<file path="src/rtl/fetch_unit.sv">
// Instruction fetch: issues PC word fetches to imem, buffers in-order responses, feeds decode.
// Latency: a response registered at edge N appears on the decode outputs in cycle N+1 (two cycles after request accept with 1-cycle memory).
// Backpressure: decode stall holds the head entry; a full buffer drops req valid and stalls the PC; redirect flushes and drops stale responses.
module fetch_unit #(
  parameter int          DEPTH    = 2,
  parameter logic [31:0] RESET_PC = 32'h0000_0000
) (
  input  logic        clk,
  input  logic        reset,
  input  logic [31:0] pc_i,
  input  logic        redirect_i,
  output logic        stall_o,
  output logic        imem_req_valid_o,
  input  logic        imem_req_ready_i,
  output logic [31:0] imem_req_addr_o,
  input  logic        imem_rsp_valid_i,
  input  logic [31:0] imem_rsp_data_i,
  output logic        id_valid_o,
  input  logic        id_ready_i,
  output logic [31:0] id_instr_o,
  output logic [31:0] id_pc_o,
  output logic [31:0] id_pc_plus4_o
);

  localparam int AW = (DEPTH > 1) ? $clog2(DEPTH) : 1;
  // Outstanding/drop counters carry a full buffer of live fetches plus the
  // stale fetches left behind by earlier redirects, so they get headroom.
  localparam int CW = AW + 2;

  logic [31:0]      slot_pc    [DEPTH];
  logic [31:0]      slot_instr [DEPTH];
  logic [DEPTH-1:0] slot_filled;

  logic [AW-1:0] alloc_ptr;
  logic [AW-1:0] fill_ptr;
  logic [AW-1:0] head_ptr;
  logic [AW:0]   occ;
  logic [CW-1:0] out_cnt;
  logic [CW-1:0] drop_cnt;

  logic full;
  logic req_fire;
  logic deq;
  logic rsp_ok;
  logic rsp_drop;
  logic rsp_fill;

  // Handshake and flow-control decode for this cycle
  always_comb begin
    full             = (occ == (AW+1)'(DEPTH));
    imem_req_valid_o = !reset && !redirect_i && !full;
    req_fire         = imem_req_valid_o && imem_req_ready_i;
    // PC holds unless a fetch was taken; a redirect must let the target load.
    stall_o          = !reset && !req_fire && !redirect_i;
    id_valid_o       = !reset && !redirect_i && (occ != '0) && slot_filled[head_ptr];
    deq              = id_valid_o && id_ready_i;
    // A response with nothing outstanding is illegal and is ignored.
    rsp_ok           = imem_rsp_valid_i && (out_cnt != '0);
    rsp_drop         = rsp_ok && (drop_cnt != '0);
    rsp_fill         = rsp_ok && (drop_cnt == '0) && !redirect_i;
  end

  assign imem_req_addr_o = pc_i;
  assign id_instr_o      = slot_instr[head_ptr];
  // While in reset the data outputs are don't-care; show the PC the register reloads to.
  assign id_pc_o         = reset ? RESET_PC : slot_pc[head_ptr];
  assign id_pc_plus4_o   = id_pc_o + 32'd4;

  // Buffer pointers, occupancy and outstanding/drop accounting
  always_ff @(posedge clk) begin
    if (reset) begin
      alloc_ptr <= '0;
      fill_ptr  <= '0;
      head_ptr  <= '0;
      occ       <= '0;
      out_cnt   <= '0;
      drop_cnt  <= '0;
    end else if (redirect_i) begin
      alloc_ptr <= '0;
      fill_ptr  <= '0;
      head_ptr  <= '0;
      occ       <= '0;
      // Every fetch still in flight after this cycle's response is stale.
      out_cnt   <= out_cnt - CW'(rsp_ok);
      drop_cnt  <= out_cnt - CW'(rsp_ok);
    end else begin
      if (req_fire) alloc_ptr <= alloc_ptr + 1'b1;
      if (rsp_fill) fill_ptr  <= fill_ptr + 1'b1;
      if (deq)      head_ptr  <= head_ptr + 1'b1;
      occ     <= occ + (AW+1)'(req_fire) - (AW+1)'(deq);
      out_cnt <= out_cnt + CW'(req_fire) - CW'(rsp_ok);
      if (rsp_drop) drop_cnt <= drop_cnt - 1'b1;
    end
  end

  // Per-slot filled flags: cleared on allocate, set when the response lands
  always_ff @(posedge clk) begin
    if (reset || redirect_i) begin
      slot_filled <= '0;
    end else begin
      // alloc_ptr always names a free slot and fill_ptr an allocated one, so they never collide.
      if (req_fire) slot_filled[alloc_ptr] <= 1'b0;
      if (rsp_fill) slot_filled[fill_ptr]  <= 1'b1;
    end
  end

  // Slot payload storage, qualified by the filled flags and occupancy
  always_ff @(posedge clk) begin
    if (req_fire) slot_pc[alloc_ptr]   <= pc_i;
    if (rsp_fill) slot_instr[fill_ptr] <= imem_rsp_data_i;
  end

endmodule

</file>
<file path="config.mk">
export PLATFORM = asap7
export DESIGN_NAME = fetch_unit
export DESIGN_NICKNAME = d
export VERILOG_FILES = /design/src/rtl/fetch_unit.sv
export SDC_FILE = /design/constraint.sdc
export NUM_CORES = 1
export LEC_CHECK = 0
export ABC_AREA = 1
export BUFFER_PORTS_ARGS = -buffer_cell BUFx2_ASAP7_75t_R
export CAP_MARGIN = 30
export CORE_MARGIN = 1
export CORE_UTILIZATION = 56
export CORNER = BC
export CTS_CLUSTER_SIZE = 16
export DETAILED_ROUTE_END_ITERATION = 16
export GPL_ROUTABILITY_DRIVEN = 1
export PLACE_DENSITY_LB_ADDON = 0.15
export SYNTH_ARGS = -nofsm -noshare
export SYNTH_HDL_FRONTEND = slang
export SYNTH_SLANG_ARGS = --single-unit
</file>
<file path="constraint.sdc">
# times in ps, capacitances in fF
create_clock -name clk -period 280 [get_ports clk]
set_input_delay 14 -clock clk [delete_from_list [all_inputs] [get_ports clk]]
set_output_delay 14 -clock clk [all_outputs]
set_load 0.5 [all_outputs]
</file>
<file path="asap7_excerpts/config.mk">
# Some lines of asap7/config.mk
# A value set with ?= is a default, which the design's own settings replace.
export DONT_USE_CELLS          = *x1p*_ASAP7* *xp*_ASAP7*
export DONT_USE_CELLS          += SDF* ICG*
export MIN_ROUTING_LAYER       ?= M2
export MIN_CLK_ROUTING_LAYER   ?= M4
export MAX_ROUTING_LAYER       ?= M7
</file>
<file path="asap7_excerpts/tech.lef">
# Some lines of asap7/lef/asap7_tech_1x_201209.lef
LAYER M2
  TYPE ROUTING ;
  DIRECTION HORIZONTAL ;
  WIDTH 0.018 ;
  PITCH 0.045 0.036 ;
END M2
LAYER M3
  TYPE ROUTING ;
  DIRECTION VERTICAL ;
  PITCH 0.036 ;
  WIDTH 0.018 ;
END M3
LAYER M4
  TYPE ROUTING ;
  DIRECTION HORIZONTAL ;
  PITCH 0.048 ;
  WIDTH 0.024 ;
END M4
LAYER M5
  TYPE ROUTING ;
  DIRECTION VERTICAL ;
  PITCH 0.048 ;
  WIDTH 0.024 ;
END M5
LAYER M6
  TYPE ROUTING ;
  DIRECTION HORIZONTAL ;
  PITCH 0.064 ;
  WIDTH 0.032 ;
END M6
LAYER M7
  TYPE ROUTING ;
  DIRECTION VERTICAL ;
  PITCH 0.064 ;
  WIDTH 0.032 ;
  TYPE ROUTING ;
  DIRECTION VERTICAL ;
END M7
# Some lines of asap7/lef/asap7sc7p5t_28_R_1x_220121a.lef
SITE asap7sc7p5t
  CLASS CORE ;
  SIZE 0.054 BY 0.270 ;
END asap7sc7p5t
</file>
<file path="asap7_excerpts/setRC.tcl">
# Some lines of asap7/setRC.tcl
# Resistance in kohm and capacitance in fF, per um of wire. Final timing uses extracted values instead.
set_layer_rc -layer M2 -resistance 4.62311E-02 -capacitance 1.84542E-01
set_layer_rc -layer M3 -resistance 3.63251E-02 -capacitance 1.53955E-01
set_layer_rc -layer M4 -resistance 2.03083E-02 -capacitance 1.89434E-01
set_layer_rc -layer M5 -resistance 1.93005E-02 -capacitance 1.71593E-01
set_layer_rc -layer M6 -resistance 1.18619E-02 -capacitance 1.76146E-01
set_layer_rc -layer M7 -resistance 1.25311E-02 -capacitance 1.47030E-01
set_wire_rc -signal -resistance 3.23151E-02 -capacitance 1.73323E-01
set_wire_rc -clock -resistance 5.13971E-02 -capacitance 1.44549E-01
</file>
<file path="asap7_excerpts/cells.lib">
/* Excerpt of the cell library that the flow read, with its values unchanged. Cells: for some kinds
   of gate, the type with the most total area after synthesis (run 1). Some cells of the worst setup
   path after layout (run 1) are included. Some of that path's arcs have their delay table, with
   only the index points near the path's slews and loads. Further tables are examples, with their
   first few index points only. Units and nominal conditions, the same in each file, are given once.
   Everything else is left out. */
/* asap7/lib/NLDM/asap7sc7p5t_AO_RVT_FF_nldm_211120.lib.gz */
library (asap7sc7p5t_AO_RVT_FF_nldm_211120) {
  delay_model : table_lookup;
  capacitive_load_unit (1,ff);
  leakage_power_unit : "1pW";
  time_unit : "1ps";
  voltage_unit : "1V";
  input_threshold_pct_fall : 50;
  input_threshold_pct_rise : 50;
  nom_temperature : 0;
  nom_voltage : 0.77;
  output_threshold_pct_fall : 50;
  output_threshold_pct_rise : 50;
  slew_lower_threshold_pct_fall : 10;
  slew_lower_threshold_pct_rise : 10;
  slew_upper_threshold_pct_fall : 90;
  slew_upper_threshold_pct_rise : 90;
  operating_conditions (PVT_0P77V_0C) {
    process : 1;
    temperature : 0;
    voltage : 0.77;
  }
  cell (AO21x1_ASAP7_75t_R) {
    area : 0.08748;
    leakage_power () {
      value : 82.0151;
    }
    pin (Y) {
      direction : output;
      function : "(A1 * A2) + (B)";
      max_capacitance : 46.08;
    }
    pin (A1) {
      direction : input;
      capacitance : 0.620008;
      rise_capacitance : 0.620008;
      fall_capacitance : 0.611597;
    }
    pin (A2) {
      direction : input;
      capacitance : 0.634173;
      rise_capacitance : 0.634173;
      fall_capacitance : 0.634001;
    }
    pin (B) {
      direction : input;
      capacitance : 0.634463;
      rise_capacitance : 0.626818;
      fall_capacitance : 0.634463;
    }
  }
}
/* asap7/lib/NLDM/asap7sc7p5t_INVBUF_RVT_FF_nldm_220122.lib.gz */
library (asap7sc7p5t_INVBUF_RVT_FF_nldm_211120) {
  lu_table_template (delay_template_7x7_x1) {
    variable_1 : input_net_transition;
    variable_2 : total_output_net_capacitance;
  }
  cell (BUFx2_ASAP7_75t_R) {
    area : 0.0729;
    pin (Y) {
      direction : output;
      function : "A";
      max_capacitance : 92.16;
      timing () {
        related_pin : "A";
        timing_sense : positive_unate;
        timing_type : combinational;
        cell_rise (delay_template_7x7_x1) {
          index_1 ("5, 10, 20");
          index_2 ("1.44, 2.88");
          values ( \
            "12.833, 15.1458", \
            "14.375, 16.6819", \
            "17.1077, 19.4002" \
          );
        }
      }
    }
    pin (A) {
      direction : input;
      capacitance : 0.577042;
      rise_capacitance : 0.577042;
      fall_capacitance : 0.576706;
    }
  }
  cell (INVx8_ASAP7_75t_R) {
    area : 0.1458;
    pin (Y) {
      direction : output;
      function : "!A";
      max_capacitance : 368.64;
      timing () {
        related_pin : "A";
        timing_sense : negative_unate;
        timing_type : combinational;
        cell_rise (delay_template_7x7_x1) {
          index_1 ("10, 20");
          index_2 ("5.76, 11.52, 23.04");
          values ( \
            "6.68606, 8.97572, 12.9183", \
            "8.6711, 11.6708, 16.4188" \
          );
        }
      }
    }
    pin (A) {
      direction : input;
      capacitance : 5.12139;
      rise_capacitance : 5.12139;
      fall_capacitance : 5.11801;
    }
  }
}
/* asap7/lib/NLDM/asap7sc7p5t_OA_RVT_FF_nldm_211120.lib.gz */
library (asap7sc7p5t_OA_RVT_FF_nldm_211120) {
  cell (OA21x2_ASAP7_75t_R) {
    area : 0.10206;
    leakage_power () {
      value : 118.393;
    }
    pin (Y) {
      direction : output;
      function : "(A1 * B) + (A2 * B)";
      max_capacitance : 92.16;
    }
    pin (A1) {
      direction : input;
      capacitance : 0.618357;
      rise_capacitance : 0.61012;
      fall_capacitance : 0.618357;
    }
    pin (A2) {
      direction : input;
      capacitance : 0.64849;
      rise_capacitance : 0.64849;
      fall_capacitance : 0.648421;
    }
    pin (B) {
      direction : input;
      capacitance : 0.636321;
      rise_capacitance : 0.636321;
      fall_capacitance : 0.629252;
    }
  }
}
/* asap7/lib/NLDM/asap7sc7p5t_SIMPLE_RVT_FF_nldm_211120.lib.gz */
library (asap7sc7p5t_SIMPLE_RVT_FF_nldm_250407) {
  lu_table_template (delay_template_7x7) {
    variable_1 : input_net_transition;
    variable_2 : total_output_net_capacitance;
  }
  cell (NAND2x1_ASAP7_75t_R) {
    area : 0.08748;
    cell_leakage_power : 73.0228;
    leakage_power () {
      value : 73.0228;
    }
    pin (Y) {
      direction : output;
      function : "(!A) + (!B)";
      max_capacitance : 46.08;
    }
    pin (A) {
      direction : input;
      capacitance : 1.07898;
      rise_capacitance : 1.07898;
      fall_capacitance : 1.04531;
    }
    pin (B) {
      direction : input;
      capacitance : 1.08055;
      rise_capacitance : 1.07894;
      fall_capacitance : 1.08055;
    }
  }
  cell (NAND2x2_ASAP7_75t_R) {
    area : 0.1458;
    pin (Y) {
      direction : output;
      function : "(!A) + (!B)";
      max_capacitance : 92.16;
      timing () {
        related_pin : "B";
        timing_sense : negative_unate;
        timing_type : combinational;
        cell_rise (delay_template_7x7) {
          index_1 ("10, 20");
          index_2 ("5.76, 11.52");
          values ( \
            "14.0515, 21.8378", \
            "17.418, 25.23" \
          );
        }
      }
    }
    pin (A) {
      direction : input;
      capacitance : 2.09909;
      rise_capacitance : 2.09909;
      fall_capacitance : 2.03619;
    }
    pin (B) {
      direction : input;
      capacitance : 2.22176;
      rise_capacitance : 2.21795;
      fall_capacitance : 2.22176;
    }
  }
  cell (NOR2x1_ASAP7_75t_R) {
    area : 0.08748;
    cell_leakage_power : 45.8729;
    leakage_power () {
      value : 45.8729;
    }
    pin (Y) {
      direction : output;
      function : "(!A * !B)";
      max_capacitance : 46.08;
      timing () {
        related_pin : "A";
        timing_sense : negative_unate;
        timing_type : combinational;
        cell_fall (delay_template_7x7) {
          index_1 ("20, 40, 80");
          index_2 ("0.72, 1.44");
          values ( \
            "10.7685, 13.0528", \
            "13.8616, 16.8677", \
            "18.0619, 21.9238" \
          );
        }
      }
    }
    pin (A) {
      direction : input;
      capacitance : 1.08944;
      rise_capacitance : 1.05275;
      fall_capacitance : 1.08944;
    }
    pin (B) {
      direction : input;
      capacitance : 1.10419;
      rise_capacitance : 1.10419;
      fall_capacitance : 1.10223;
    }
  }
  cell (NOR2x2_ASAP7_75t_R) {
    area : 0.1458;
    pin (Y) {
      direction : output;
      function : "(!A * !B)";
      max_capacitance : 92.16;
      timing () {
        related_pin : "A";
        timing_sense : negative_unate;
        timing_type : combinational;
        cell_fall (delay_template_7x7) {
          index_1 ("20, 40");
          index_2 ("2.88, 5.76");
          values ( \
            "13.02, 16.8879", \
            "16.8085, 21.8272" \
          );
        }
      }
    }
    pin (A) {
      direction : input;
      capacitance : 2.10831;
      rise_capacitance : 2.03878;
      fall_capacitance : 2.10831;
    }
    pin (B) {
      direction : input;
      capacitance : 2.22658;
      rise_capacitance : 2.22658;
      fall_capacitance : 2.22236;
    }
  }
  cell (XOR2x2_ASAP7_75t_R) {
    area : 0.16038;
    pin (Y) {
      direction : output;
      function : "(A * !B) + (!A * B)";
      max_capacitance : 92.16;
      timing () {
        related_pin : "A";
        timing_sense : non_unate;
        timing_type : combinational;
        cell_rise (delay_template_7x7) {
          index_1 ("10, 20");
          index_2 ("1.44, 2.88, 5.76");
          values ( \
            "24.9618, 27.5928, 32.0635", \
            "27.5547, 30.1879, 34.6614" \
          );
        }
      }
    }
    pin (A) {
      direction : input;
      capacitance : 0.995826;
      rise_capacitance : 0.918719;
      fall_capacitance : 0.995826;
    }
    pin (B) {
      direction : input;
      capacitance : 1.08174;
      rise_capacitance : 1.08174;
      fall_capacitance : 1.0752;
    }
  }
}
/* asap7/lib/NLDM/asap7sc7p5t_SEQ_RVT_FF_nldm_220123.lib */
library (asap7sc7p5t_SEQ_RVT_FF_nldm_220123) {
  lu_table_template (delay_template_7x7) {
    variable_1 : input_net_transition;
    variable_2 : total_output_net_capacitance;
  }
  power_lut_template (passive_power_template_7x1) {
    variable_1 : input_transition_time;
  }
  cell (DFFHQNx1_ASAP7_75t_R) {
    area : 0.2916;
    leakage_power () {
      value : 150.698;
    }
    pin (QN) {
      direction : output;
      function : "IQN";
      max_capacitance : 46.08;
    }
    pin (CLK) {
      direction : input;
      capacitance : 0.52201;
      rise_capacitance : 0.517449;
      fall_capacitance : 0.52201;
      internal_power () {
        when : "(!D * !QN)";
        fall_power (passive_power_template_7x1) {
          index_1 ("5, 10, 20");
          values ( \
            "0.729938, 0.724046, 0.718802" \
          );
        }
      }
    }
    pin (D) {
      direction : input;
      capacitance : 0.62135;
      rise_capacitance : 0.62135;
      fall_capacitance : 0.619256;
    }
    ff (IQN,IQNN) {
      clocked_on : "CLK";
      next_state : "!D";
    }
  }
  cell (DFFHQNx2_ASAP7_75t_R) {
    area : 0.30618;
    pin (QN) {
      direction : output;
      function : "IQN";
      max_capacitance : 92.16;
      timing () {
        related_pin : "CLK";
        timing_sense : non_unate;
        timing_type : rising_edge;
        cell_fall (delay_template_7x7) {
          index_1 ("10, 20, 40");
          index_2 ("2.88, 5.76, 11.52");
          values ( \
            "45.5373, 52.0612, 61.8517", \
            "48.2708, 54.794, 64.5851", \
            "52.2227, 58.7419, 68.5314" \
          );
        }
      }
    }
    pin (CLK) {
      direction : input;
      capacitance : 0.521959;
      rise_capacitance : 0.517415;
      fall_capacitance : 0.521959;
    }
    pin (D) {
      direction : input;
      capacitance : 0.621553;
      rise_capacitance : 0.621553;
      fall_capacitance : 0.619432;
    }
    ff (IQN,IQNN) {
      clocked_on : "CLK";
      next_state : "!D";
    }
  }
}
</file>
# --- After elaboration in Yosys (flattened, before gate mapping) ---
# Memory sizes are Yosys's and may differ from the RTL's. A register that Yosys moved wholly into a read port is not among the register bits.
# Index checks and enable logic that the tools add are counted.
classes:
  add_sub_neg: 10
  order_cmp: 5
  n_eq_ne: 1
  mux: 21
  bitwise: 3
  reduce_logical: 25
op_table:
  columns: ["operator", "count"]
  rows:
  - ["$add 32x3->32 const B", 1]
  - ["$mux 32", 1]
  - ["$logic_and 1x1->1", 14]
  - ["$mux 1", 12]
  - ["$mux 3", 3]
  - ["$lt 1x2->1 const B", 3]
  - ["$mux 2", 3]
  - ["$reduce_bool 3->1", 2]
  - ["$sub 3x1->3", 2]
  - ["$logic_not 1->1", 4]
  - ["$reduce_bool 2->1", 2]
  - ["$add 1x1->1 const B", 3]
  - ["$add 3x1->3", 1]
  - ["$logic_not 3->1", 1]
  - ["$sub 3x1->3 const B", 1]
  - ["$add 2x1->2", 1]
  - ["$and 2x2->2", 1]
  - ["$demux 1 s1", 2]
  - ["$eq 2x2->1 const B", 1]
  - ["$ge 1x1->1 const B", 2]
  - ["$not 2->2", 1]
  - ["$or 2x2->2", 1]
  - ["$reduce_or 2->1", 1]
  - ["$sub 2x1->2", 1]
  - ["$logic_or 1x1->1", 1]
word_totals:
  ff_bits: 13
  ram_bits: 128
  inputBits: 70
  out_inout_bits: 131
  wordCells: 74
  memories: 2
mem_list:
  columns: ["memory", "depth", "word_bits", "rd", "rd_ports_with_merged_regs", "wr", "line", "source"]
  rows:
  - ["slot_instr", 2, 32, 1, 1, 1, "31", "logic [31:0] slot_instr [DEPTH];"]
  - ["slot_pc", 2, 32, 1, 1, 1, "30", "logic [31:0] slot_pc [DEPTH];"]

# --- Logic depth before layout (Yosys ltp) ---
# Gate-level depths: netlist (run 1).
logic_depth:
  ltp_word: 10
  ltp_mapped: 12
  depth_no_buf: 10

# --- Worst setup path before layout (run 1) ---
# No wires, ideal clock.
synth_timing:
  kind: "flip-flop to flip-flop"
  startpoint: "reg occ[1]"
  endpoint: "reg out_cnt[2]"
  setup_ps: 15.1
  t_arrival_ps: 211.9
  path_slack_ps: 53.0
  stages_incl_launch_ff: 12
  path_cell_list: "DFFHQNx1 INVx1 NAND2x1 AND3x1 BUFx6f XOR2x2 OR2x2 INVx1 FAx1 NAND2x1 AND2x2 OA21x2"
synth_between:
  elab_chain_len: 7
synth_rtl:
  columns: ["item", "line", "source"]
  rows:
  - ["start, declared", "37", "logic [AW:0] occ;"]
  - ["start signal, assigned", "90", "occ <= occ + (AW+1)'(req_fire) - (AW+1)'(deq);"]
  - ["$eq 2x2->1", "50", "full = (occ == (AW+1)'(DEPTH));"]
  - ["$logic_not 1->1", "51", "imem_req_valid_o = !reset && !redirect_i && !full;"]
  - ["$logic_and 1x1->1", "51", null]
  - ["$logic_and 1x1->1", "52", "req_fire = imem_req_valid_o && imem_req_ready_i;"]
  - ["$add 3x1->3", "91", "out_cnt <= out_cnt + CW'(req_fire) - CW'(rsp_ok);"]
  - ["$sub 3x1->3", "91", null]
  - ["$mux 3", "78", "end else if (redirect_i) begin"]
  - ["end signal, assigned", "84", "out_cnt <= out_cnt - CW'(rsp_ok);"]
  - ["end signal, assigned", "91", null]
  - ["end, declared", "38", "logic [CW-1:0] out_cnt;"]
# Every way passes these cells.
# A chain may end at the register's enable or synchronous reset.

# --- The excerpt's cells in the synthesized netlist (run 1) ---
synth_cell_usage:
  columns: ["cell_type", "count", "total_area_um2"]
  rows:
  - ["DFFHQNx1", 142, 41.407]
  - ["NOR2x1", 152, 13.297]
  - ["NAND2x1", 143, 12.510]
  - ["AO21x1", 107, 9.360]
  - ["OA21x2", 70, 7.144]
  - ["BUFx2", 57, 4.155]
  - ["XOR2x2", 23, 3.689]
  - ["NAND2x2", 25, 3.645]
  - ["NOR2x2", 12, 1.750]
  - ["INVx8", 1, 0.146]
  - ["other types (18)", 184, 16.315]
  - ["total", 916, 113.418]

# --- Slew, load and delay along the final worst setup path (run 1) ---
# Extracted parasitics: loads include the wires, and delays are computed at the effective capacitance, not at the whole load.
layout_path_start:
  kind: "flip-flop to output port"
  launch_clk_at_ps: 63.0
layout_arcs:
  columns: ["cell_type", "arc", "edge_in_out", "input_wire_delay_ps", "input_transition_ps", "fanout", "output_load_fF", "arc_delay_ps"]
  rows:
  - ["DFFHQNx2", "CLK->QN", "rise->fall", 0.0, 13.3, 3, 5.94, 53.1]
  - ["BUFx6f", "A->Y", "fall->fall", 0.2, 29.5, 3, 15.11, 23.8]
  - ["INVx8", "A->Y", "fall->rise", 0.8, 18.3, 7, 13.63, 11.4]
  - ["NAND2x1", "B->Y", "rise->fall", 1.5, 16.9, 1, 2.52, 11.9]
  - ["NAND2x2", "B->Y", "fall->rise", 0.3, 16.5, 4, 6.84, 17.5]
  - ["NOR2x2", "B->Y", "rise->fall", 0.5, 28.0, 1, 2.27, 11.5]
  - ["NAND2x2", "B->Y", "fall->rise", 0.2, 12.9, 4, 7.13, 16.1]
  - ["NOR2x2", "A->Y", "rise->fall", 1.5, 29.3, 4, 5.62, 18.7]
  - ["NAND2x1", "B->Y", "fall->rise", 0.7, 23.0, 2, 2.62, 17.2]
  - ["NOR2x1", "A->Y", "rise->fall", 0.2, 21.5, 1, 1.10, 12.2]
  - ["XOR2x2", "A->Y", "fall->rise", 0.1, 12.9, 1, 0.65, 24.3]
  - ["BUFx2", "A->Y", "rise->rise", 0.0, 6.7, 1, 0.74, 12.2]
layout_path_end:
  t_arrival_ps: 299.0
  required_ps: 266.0
  path_slack_ps: -33.0

==> Flow_metrics.wiki, run 1 <==
{| class="wikitable"
! Metric !! Value
|-
| TritonCTS Sinks || 142
|-
| Violations in the final reports || negative setup slack
|-
| Post-route standard cell area excluding fillers || 159 sq um
|-
| # DRC || 0
|-
| Count of TritonRoute iterations in the first routing pass || 4
|-
| Worst slew pin tran || 96.5 ps
|-
| Clock Latency Late Sink || 64 ps
|-
| Hold crit path type || input pin to flip-flop
|-
| Run status || finished with violations
|-
| Detail Route Antenna Nets || 0
|-
| Area growth, synth to finish || 39.9%
|-
| Synth top area cells || DFFHQNx1 (37%), NOR2x1 (12%), NAND2x1 (11%)
|-
| F_max || 3.19 GHz
|-
| Area of placed instances || 125 sq um
|-
| Static leakage || 0.101 uW
|-
| Synth Warn # || 1
|-
| Launch instance of the worst register-to-register path || occ[1]
|-
| Via count of the first global-routing pass || around 8700
|-
| Filler instances || 887
|-
| MaxCap Viol Count || 0
|-
| Post-synthesis cell type with the largest combined area || DFFHQNx1
|-
| Endpoint required time on the critical path || approximately 270 ps
|-
| Post-synthesis average cell area || about 0.12 sq um
|-
| Final setup skew || 5.28 ps
|-
| Grt total ovfl || 0
|-
| Final Worst Setup Slack || -33.0 ps
|-
| Crit path capture type || output port
|-
| Ordered list of cells on the worst path || BUFx6f, INVx8, NAND2x1, NAND2x2, NOR2x2, NAND2x2, NOR2x2, NAND2x1, NOR2x1, XOR2x2, BUFx2
|-
| Worst-path fanout max || 7
|-
| Slowest cell on the critical path || DFFHQNx2
|-
| Top-level port count || 201
|-
| Count of different cell masters after synthesis || 28
|-
| Total Die Area || 263 sq um
|-
| Peak per-stage delay on the critical path || 53 ps
|-
| Switching part of the total power || 31.4%
|-
| Number of pins with negative max-slew slack in the final report || 0
|-
| Synthesized netlist cell count || 916
|-
| Routed wire length || 2.61 mm
|-
| Final weighted congestion in routability-driven placement || 0.574
|-
| Via-per-instance ratio || 6.09
|-
| Die W || 16.2 um
|-
| Number of storage elements in the synthesis netlist || 142
|-
| Net count of the mapped netlist || between 900 and 1000
|-
| Category of the critical setup timing path || flip-flop to output port
|-
| Largest net degree at the start of global routing || 67
|-
| Cell area power density || 21500 nW/um^2
|-
| Antenna diodes || 0
|-
| Iter 0 DRT Violations || 125
|-
| Final cell count without fillers || 1508
|-
| Average detailed-routed wire length per instance || around 1.7 um
|-
| Path depth of the worst reg2reg path || 9
|-
| WL M2 || approximately 920 um
|-
| Ratio of cells with drive above 1 in the final layout || 53.0%
|-
| Detailed placer's ending HPWL || 1.54 mm
|-
| Num rows || 52
|-
| Global-route total usage across every layer || a little under an eighth
|-
| Number of instances on the worst hold path || 5
|-
| Clock tree from TritonCTS || done
|-
| CTS Buffer Depth || 2
|-
| Most common library cell in the layout ignoring fill and taps || BUFx2
|-
| Final-report setup violation count || 25
|-
| Share of the clock period used by the worst path after layout || 112%
|-
| Final count of hold timing violations || 0
|-
| Maximum level of the CTS H-tree || 4
|-
| Arrival time at the worst endpoint || 299 ps
|-
| Sequential fraction of the synthesis area || 36.5%
|-
| Buffers added on ports || 200
|-
| Number of cells after detailed placement || 1152
|-
| Cell Int Power || between 2000 and 2500 uW
|-
| Portion of total power attributed to combinational logic || 35.8%
|-
| Number of buffers created by CTS || 17
|-
| Critical register-to-register path endpoint || slot_pc[1][27]
|-
| Fraction of synthesized cell area taken by the top area cell type || 36.5%
|-
| Global-route wire length before repair || 4.02 mm
|-
| Total via count in the routed design || slightly above 9000
|-
| Startpoint types || flip-flop
|-
| CTS Root Cell || BUFx4
|-
| Sequential cell fraction of total power || 40.8%
|-
| Setup slack, reg-to-reg || between 15 and 20 ps
|-
| Minimum period implied by the final worst setup slack || 313 ps
|-
| Core outline area || about 200 sq um
|-
| M3 Wirelength || 1.36 mm
|-
| Max_slew headroom || 69.8%
|-
| Post-synthesis instance area || between 100 and 150 sq um
|-
| Floorplan die height || 16.2 um
|-
| NumNets Final || about 1500
|-
| Worst vdd rail ir drop || approximately 7600 uV
|-
| Setup repair after global routing missed its margin || yes
|-
| Hold Path End || out_cnt[1]
|-
| Commonest non-fill, non-tap cells in the layout || BUFx2 (481), DFFHQNx1 (141), NOR2x1 (139)
|-
| Hold path startpoint || imem_req_ready_i
|-
| Clock power share || a little under a quarter
|-
| Switching Power || around 1100 uW
|-
| Post-route core utilization || 79.6%
|-
| Initial standard-cell utilization of the core || 56.9%
|-
| Placement Setup Slack || 13.7 ps
|-
| Register clock-pin slew on the reported worst setup and hold paths || 14 ps
|-
| WL M4 || 223 um
|}
## synthesized netlist by cell type
cell / number
AND3x1: 6
BUFx3: 12
OAI22x1: 1
INVx3: 2
INVx1: 81
OR2x2: 1
DFFHQNx1: 142
OA22x2: 1
OR2x6: 1
NOR3x1: 1
AOI21x1: 38
INVx8: 1
AND2x2: 9
NAND3x1: 7
OAI21x1: 6
NOR2x1: 152
BUFx6f: 5
BUFx12f: 5
NAND2x1: 143
BUFx2: 57
NOR2x2: 12
FAx1: 1
NAND2x2: 25
BUFx4f: 3
OA21x2: 70
XOR2x2: 23
AO21x1: 107
XOR2x1: 4
## power groups by stage
stage	combinational [uW]	clock [uW]	sequential [uW]
after floorplan	750	0	1400
after global placement	971	0	1410
after detailed placement	975	0	1410
after CTS	1170	801	1390
after global routing	1280	828	1400
final	1220	800	1390
## per-layer routing
layer | GRT usage [%] | share of wire (%)
M5 | 3.44 | 4.3
M4 | 4.38 | 8.5
M6 | 0 | 0
M3 | 24.2 | 52
M7 | 0 | 0
M2 | 24.5 | 35
## what timing repair did
item / in CTS / in global routing
cloned: 2 / 1
pin swaps: 19 / 23
hold endpoints to repair: 140 / 35
resized for setup: 31 / 18
endpoints found under the setup margin: 55 / 54
hold buffers: 244 / 44
setup buffers: 20 / 13
## sequential cells by signal, summed over array words and instances (netlist names), named ones only
name / count
fill_ptr: 1
out_cnt: 3
head_ptr: 1
slot_filled: 2
drop_cnt: 3
occ: 2
slot_instr: 64
slot_pc: 64
alloc_ptr: 1
## per-stage QoR
step / hold slack [ps] / setup TNS (ps) / power [uW]
after floorplan: 17.6 / 0 / 2150
after global placement: 30.7 / 0 / 2380
after detailed placement: 30.7 / 0 / 2390
after CTS: -30.8 / -419 / 3360
after global routing: 0.317 / -873 / 3510
final: 1.28 / -598 / 3410
## area by class of cell
cell class                      count  area [sq um]  area share, %
Sequential cell                   142          41.4           26.1
Clock inverter                     14          3.28           2.07
Timing Repair inverter              2         0.262          0.165
Inverter                           84          3.83           2.42
Tap cell                          104          3.03           1.91
Timing Repair Buffer              536          41.0           25.8
Multi-Input combinational cell    608          62.3           39.2
Clock buffer                       18          3.60           2.27
## kinds of logic (layout without fill, tap and decap cells)
kind of cell | after synthesis | in the layout | share of synthesized area [%]
compound gates | 223 | 223 | 19.3
xor+xnor | 27 | 27 | 3.87
fa+ha+maj | 1 | 1 | 0.180
buf+inv | 166 | 654 | 10.1
flops | 142 | 142 | 36.5
simple gates | 357 | 357 | 30.0
## critical path: cells and delay by family, from the launching register on
kind	cells	cell delay (ps)
buffers and inverters	3	47
flip-flops	1	53
XOR/XNOR	1	24
AND/OR/NAND/NOR	7	105
## worst max path at each step
stage / endpoint / slack (ps) / cells after the start
2_1_floorplan: out_cnt[2] / 53 / 11
3_3_place_gp: id_pc_plus4_o[30] / 18 / 10
3_5_place_dp: id_pc_plus4_o[30] / 14 / 10
4_1_cts: id_pc_plus4_o[30] / -26 / 10
5_1_grt: id_pc_plus4_o[13] / -44 / 11
6_report: id_pc_plus4_o[30] / -33 / 11
Note: power is estimated with default switching activity, not from simulation.
==> inputs of run 2 (changes only) <==
--- a/config.mk
+++ b/config.mk
@@ -8,13 +8,12 @@
 export ABC_AREA = 1
 export BUFFER_PORTS_ARGS = -buffer_cell BUFx2_ASAP7_75t_R
 export CAP_MARGIN = 30
-export CORE_MARGIN = 1
 export CORE_UTILIZATION = 56
 export CORNER = BC
 export CTS_CLUSTER_SIZE = 16
 export DETAILED_ROUTE_END_ITERATION = 16
 export GPL_ROUTABILITY_DRIVEN = 1
-export PLACE_DENSITY_LB_ADDON = 0.15
+export PLACE_DENSITY = 0.85
 export SYNTH_ARGS = -nofsm -noshare
 export SYNTH_HDL_FRONTEND = slang
 export SYNTH_SLANG_ARGS = --single-unit
==> run 2 against run 1 <==
  * The run still ends with negative setup slack unresolved
  * Clock skew fell by 0.69 ps
  * Critical path type unchanged
  * Global-route usage is 1.8 points higher
  * Critical endpoint is now id_pc_plus4_o[13]
  * Maximum frequency fell by 2.8%
  * Largest cell class unchanged
  * Total power is 3.2% higher
  * Critical path depth unchanged
  * Die area stayed put
==> Flow_metrics.wiki, run 2 (synthesis gave the netlist of run 1 again) <==
{| class="wikitable"
! Metric !! Value
|-
| Violations in the final reports || negative setup slack (unchanged)
|-
| Setup repair after global routing missed its margin || yes (unchanged)
|-
| Crit path max-delay family || simple AND/OR/NAND/NOR gates (unchanged)
|-
| Final weighted congestion in routability-driven placement || 0.599 (was 0.574)
|-
| Total Neg Setup Slack || -813 ps (was -598 ps)
|-
| Leading registers by flop count || slot_instr: 64 flops, slot_pc: 64 flops (unchanged)
|-
| Via count of the first global-routing pass || 9321 (was 8708)
|-
| Peak per-stage delay on the critical path || 67 ps (was 53 ps)
|-
| Worst path buffer plus inverter count || 3 (unchanged)
|-
| Final count of hold timing violations || 0 (unchanged)
|-
| Switching part of the total power || 32.5% (was 31.4%)
|-
| Num rows || 52 (unchanged)
|-
| Global-route wire length before repair || 4.57 mm (was 4.02 mm)
|-
| Worst-path fanout max || 6 (was 7)
|-
| Share of the clock period used by the worst path after layout || 115% (was 112%)
|-
| CTS Root Cell || BUFx4 (unchanged)
|-
| Core outline area || 199 sq um (unchanged)
|-
| Total Die Area || 263 sq um (unchanged)
|-
| Switching Power || 1140 uW (was 1070 uW)
|-
| Worst slew pin tran || 173 ps (was 96.5 ps)
|-
| Clock power share || 24.2% (was 23.5%)
|-
| Max_slew headroom || 46.1% (was 69.8%)
|-
| Overall Power || 3520 uW (was 3410 uW)
|-
| Initial standard-cell utilization of the core || 56.9% (unchanged)
|-
| Average detailed-routed wire length per instance || 2.05 um (was 1.73 um)
|-
| Endpoint required time on the critical path || 266 ps (about the same)
|-
| Ordered list of cells on the worst path || INVx8, BUFx12f, NAND2x1, NAND2x2, NOR2x1, NAND2x1, NOR2x2, NAND2x2, NOR2x1, XOR2x2, BUFx3 (was BUFx6f, INVx8, NAND2x1, NAND2x2, NOR2x2, NAND2x2, NOR2x2, NAND2x1, NOR2x1, XOR2x2, BUFx2)
|-
| Static leakage || 0.103 uW (was 0.101 uW)
|-
| Clock tree from TritonCTS || done (unchanged)
|-
| Via-per-instance ratio || 6.46 (was 6.09)
|-
| Register clock-pin slew on the reported worst setup and hold paths || 13 ps (was 14 ps)
|-
| F_max || 3.11 GHz (was 3.19 GHz)
|-
| Sequential cell fraction of total power || 39.9% (was 40.8%)
|-
| Number of cells after detailed placement || 1153 (was 1152)
|-
| Routed wire length || 3.11 mm (was 2.61 mm)
|-
| Category of the critical setup timing path || flip-flop to output port (unchanged)
|-
| Largest net degree at the start of global routing || 67 (unchanged)
|-
| Hold crit path type || input pin to flip-flop (unchanged)
|-
| Detailed placer's ending HPWL || 1.58 mm (was 1.54 mm)
|-
| Ratio of cells with drive above 1 in the final layout || 54.2% (was 53.0%)
|-
| Buffers added on ports || 200 (unchanged)
|-
| Most common library cell in the layout ignoring fill and taps || BUFx2 (unchanged)
|-
| Run status || finished with violations (unchanged)
|-
| Antenna diodes || 0 (unchanged)
|-
| Portion of total power attributed to combinational logic || 35.9% (was 35.8%)
|-
| NumNets Final || 1470 (was 1462)
|-
| Final Worst Setup Slack || -41.9 ps (was -33.0 ps)
|-
| TritonCTS Sinks || 142 (unchanged)
|-
| Cell Int Power || 2370 uW (was 2340 uW)
|-
| Clock Latency Late Sink || 63 ps (was 64 ps)
|-
| Cell area power density || 21800 nW/um^2 (was 21500 nW/um^2)
|-
| Hold Worst Slack || 2.28 ps (was 1.28 ps)
|-
| CTS Buffer Depth || 2 (unchanged)
|-
| Final-report setup violation count || 26 (was 25)
|-
| Grt total ovfl || 0 (unchanged)
|-
| Minimum period implied by the final worst setup slack || 322 ps (was 313 ps)
|-
| Startpoint types || flip-flop (unchanged)
|-
| MaxCap Viol Count || 0 (unchanged)
|-
| Area growth, synth to finish || 42.0% (was 39.9%)
|-
| Total via count in the routed design || 9793 (was 9183)
|-
| Worst vdd rail ir drop || 10900 uV (was 7590 uV)
|-
| Arrival time at the worst endpoint || 308 ps (was 299 ps)
|-
| Count of TritonRoute iterations in the first routing pass || 4 (unchanged)
|-
| Maximum level of the CTS H-tree || 4 (unchanged)
|-
| Number of buffers created by CTS || 17 (unchanged)
|-
| Final setup skew || 4.60 ps (was 5.28 ps)
|-
| Final cell count without fillers || 1516 (was 1508)
|-
| # DRC || 0 (unchanged)
|-
| Slowest cell on the critical path || DFFHQNx3 (was DFFHQNx2)
|-
| Global-route total usage across every layer || 13.4% (was 11.6%)
|-
| Die W || 16.2 um (unchanged)
|-
| Top-level port count || 201 (unchanged)
|-
| Commonest non-fill, non-tap cells in the layout || BUFx2 (476), DFFHQNx1 (141), NOR2x1 (133) (was BUFx2 (481), DFFHQNx1 (141), NOR2x1 (139))
|-
| Iter 0 DRT Violations || 165 (was 125)
|-
| Detail Route Antenna Nets || 0 (unchanged)
|-
| Crit path capture type || output port (unchanged)
|-
| Floorplan die height || 16.2 um (unchanged)
|-
| Number of pins with negative max-slew slack in the final report || 0 (unchanged)
|}
-- run 2: worst register-to-register path: cells and delay by family, from the launching register on --
kind                   cells  stage delay, ps
and+or+nand+nor            4             146
buffers and inverters      4              63
DFF                        1              42
AOI/OAI and AO/OA          1              19
-- run 2: layout make-up --
type                       count  area, sq um
timing repair inverter         2        0.262
clock buffer                  18         3.81
inverter                      84         3.83
sequential                   142         41.4
fill                         725         38.3
timing repair buffer         544         42.0
clock inverter                14         3.59
multi-input combinational    608         63.1
tap                          104         3.03
-- run 2: worst paths after layout --
kind | from | endpoint | slack (ps) | cells after the start
min | imem_rsp_data_i[29] | slot_instr[0][29] | 2 | 5
max reg2reg | occ[1] | slot_pc[1][26] | 1 | 9
min reg2reg | slot_pc[1][1] | slot_pc[1][1] | 45 | 2
max | flip-flop | id_pc_plus4_o[13] | -42 | 11
-- run 2: layer usage --
metal / global-route usage [%] / up-vias / wire length, um
M7: 0 / - / 0
M6: 0 / 0 / 0
M5: 3.51 / 0 / 124
M4: 3.62 / 140 / 298
M3: 30.8 / 683 / 1730
M2: 26.7 / 5178 / 955
M1: - / 3792 / -
-- run 2: through the flow --
step | area, sq um | utilization, % | setup WS (ps)
finish | 161 | 80.8 | -41.9
global route | 161 | 80.8 | -50.5
CTS | 156 | 78.4 | -33.0
detailed placement | 125 | 62.9 | 16.9
global placement | 125 | 62.9 | 21.8
floorplan | 113 | - | 53.0
-- run 2: power groups by stage --
| stage | Sequential [uW] | Clock [uW] | Combinational (uW) |
|---|---|---|---|
| finish | 1400 | 851 | 1260 |
| global route | 1410 | 873 | 1310 |
| CTS | 1390 | 847 | 1180 |
| detailed placement | 1410 | 0 | 977 |
| global placement | 1410 | 0 | 970 |
| floorplan | 1400 | 0 | 750 |
-- run 2: timing repair --
action	4_1_cts	5_1_grt
hold endpoints to repair	140	30
setup endpoints to repair	25	42
gates cloned	4	0
setup buffers	31	6
pin swaps	50	22
hold buffers	247	43
resized for setup	44	27
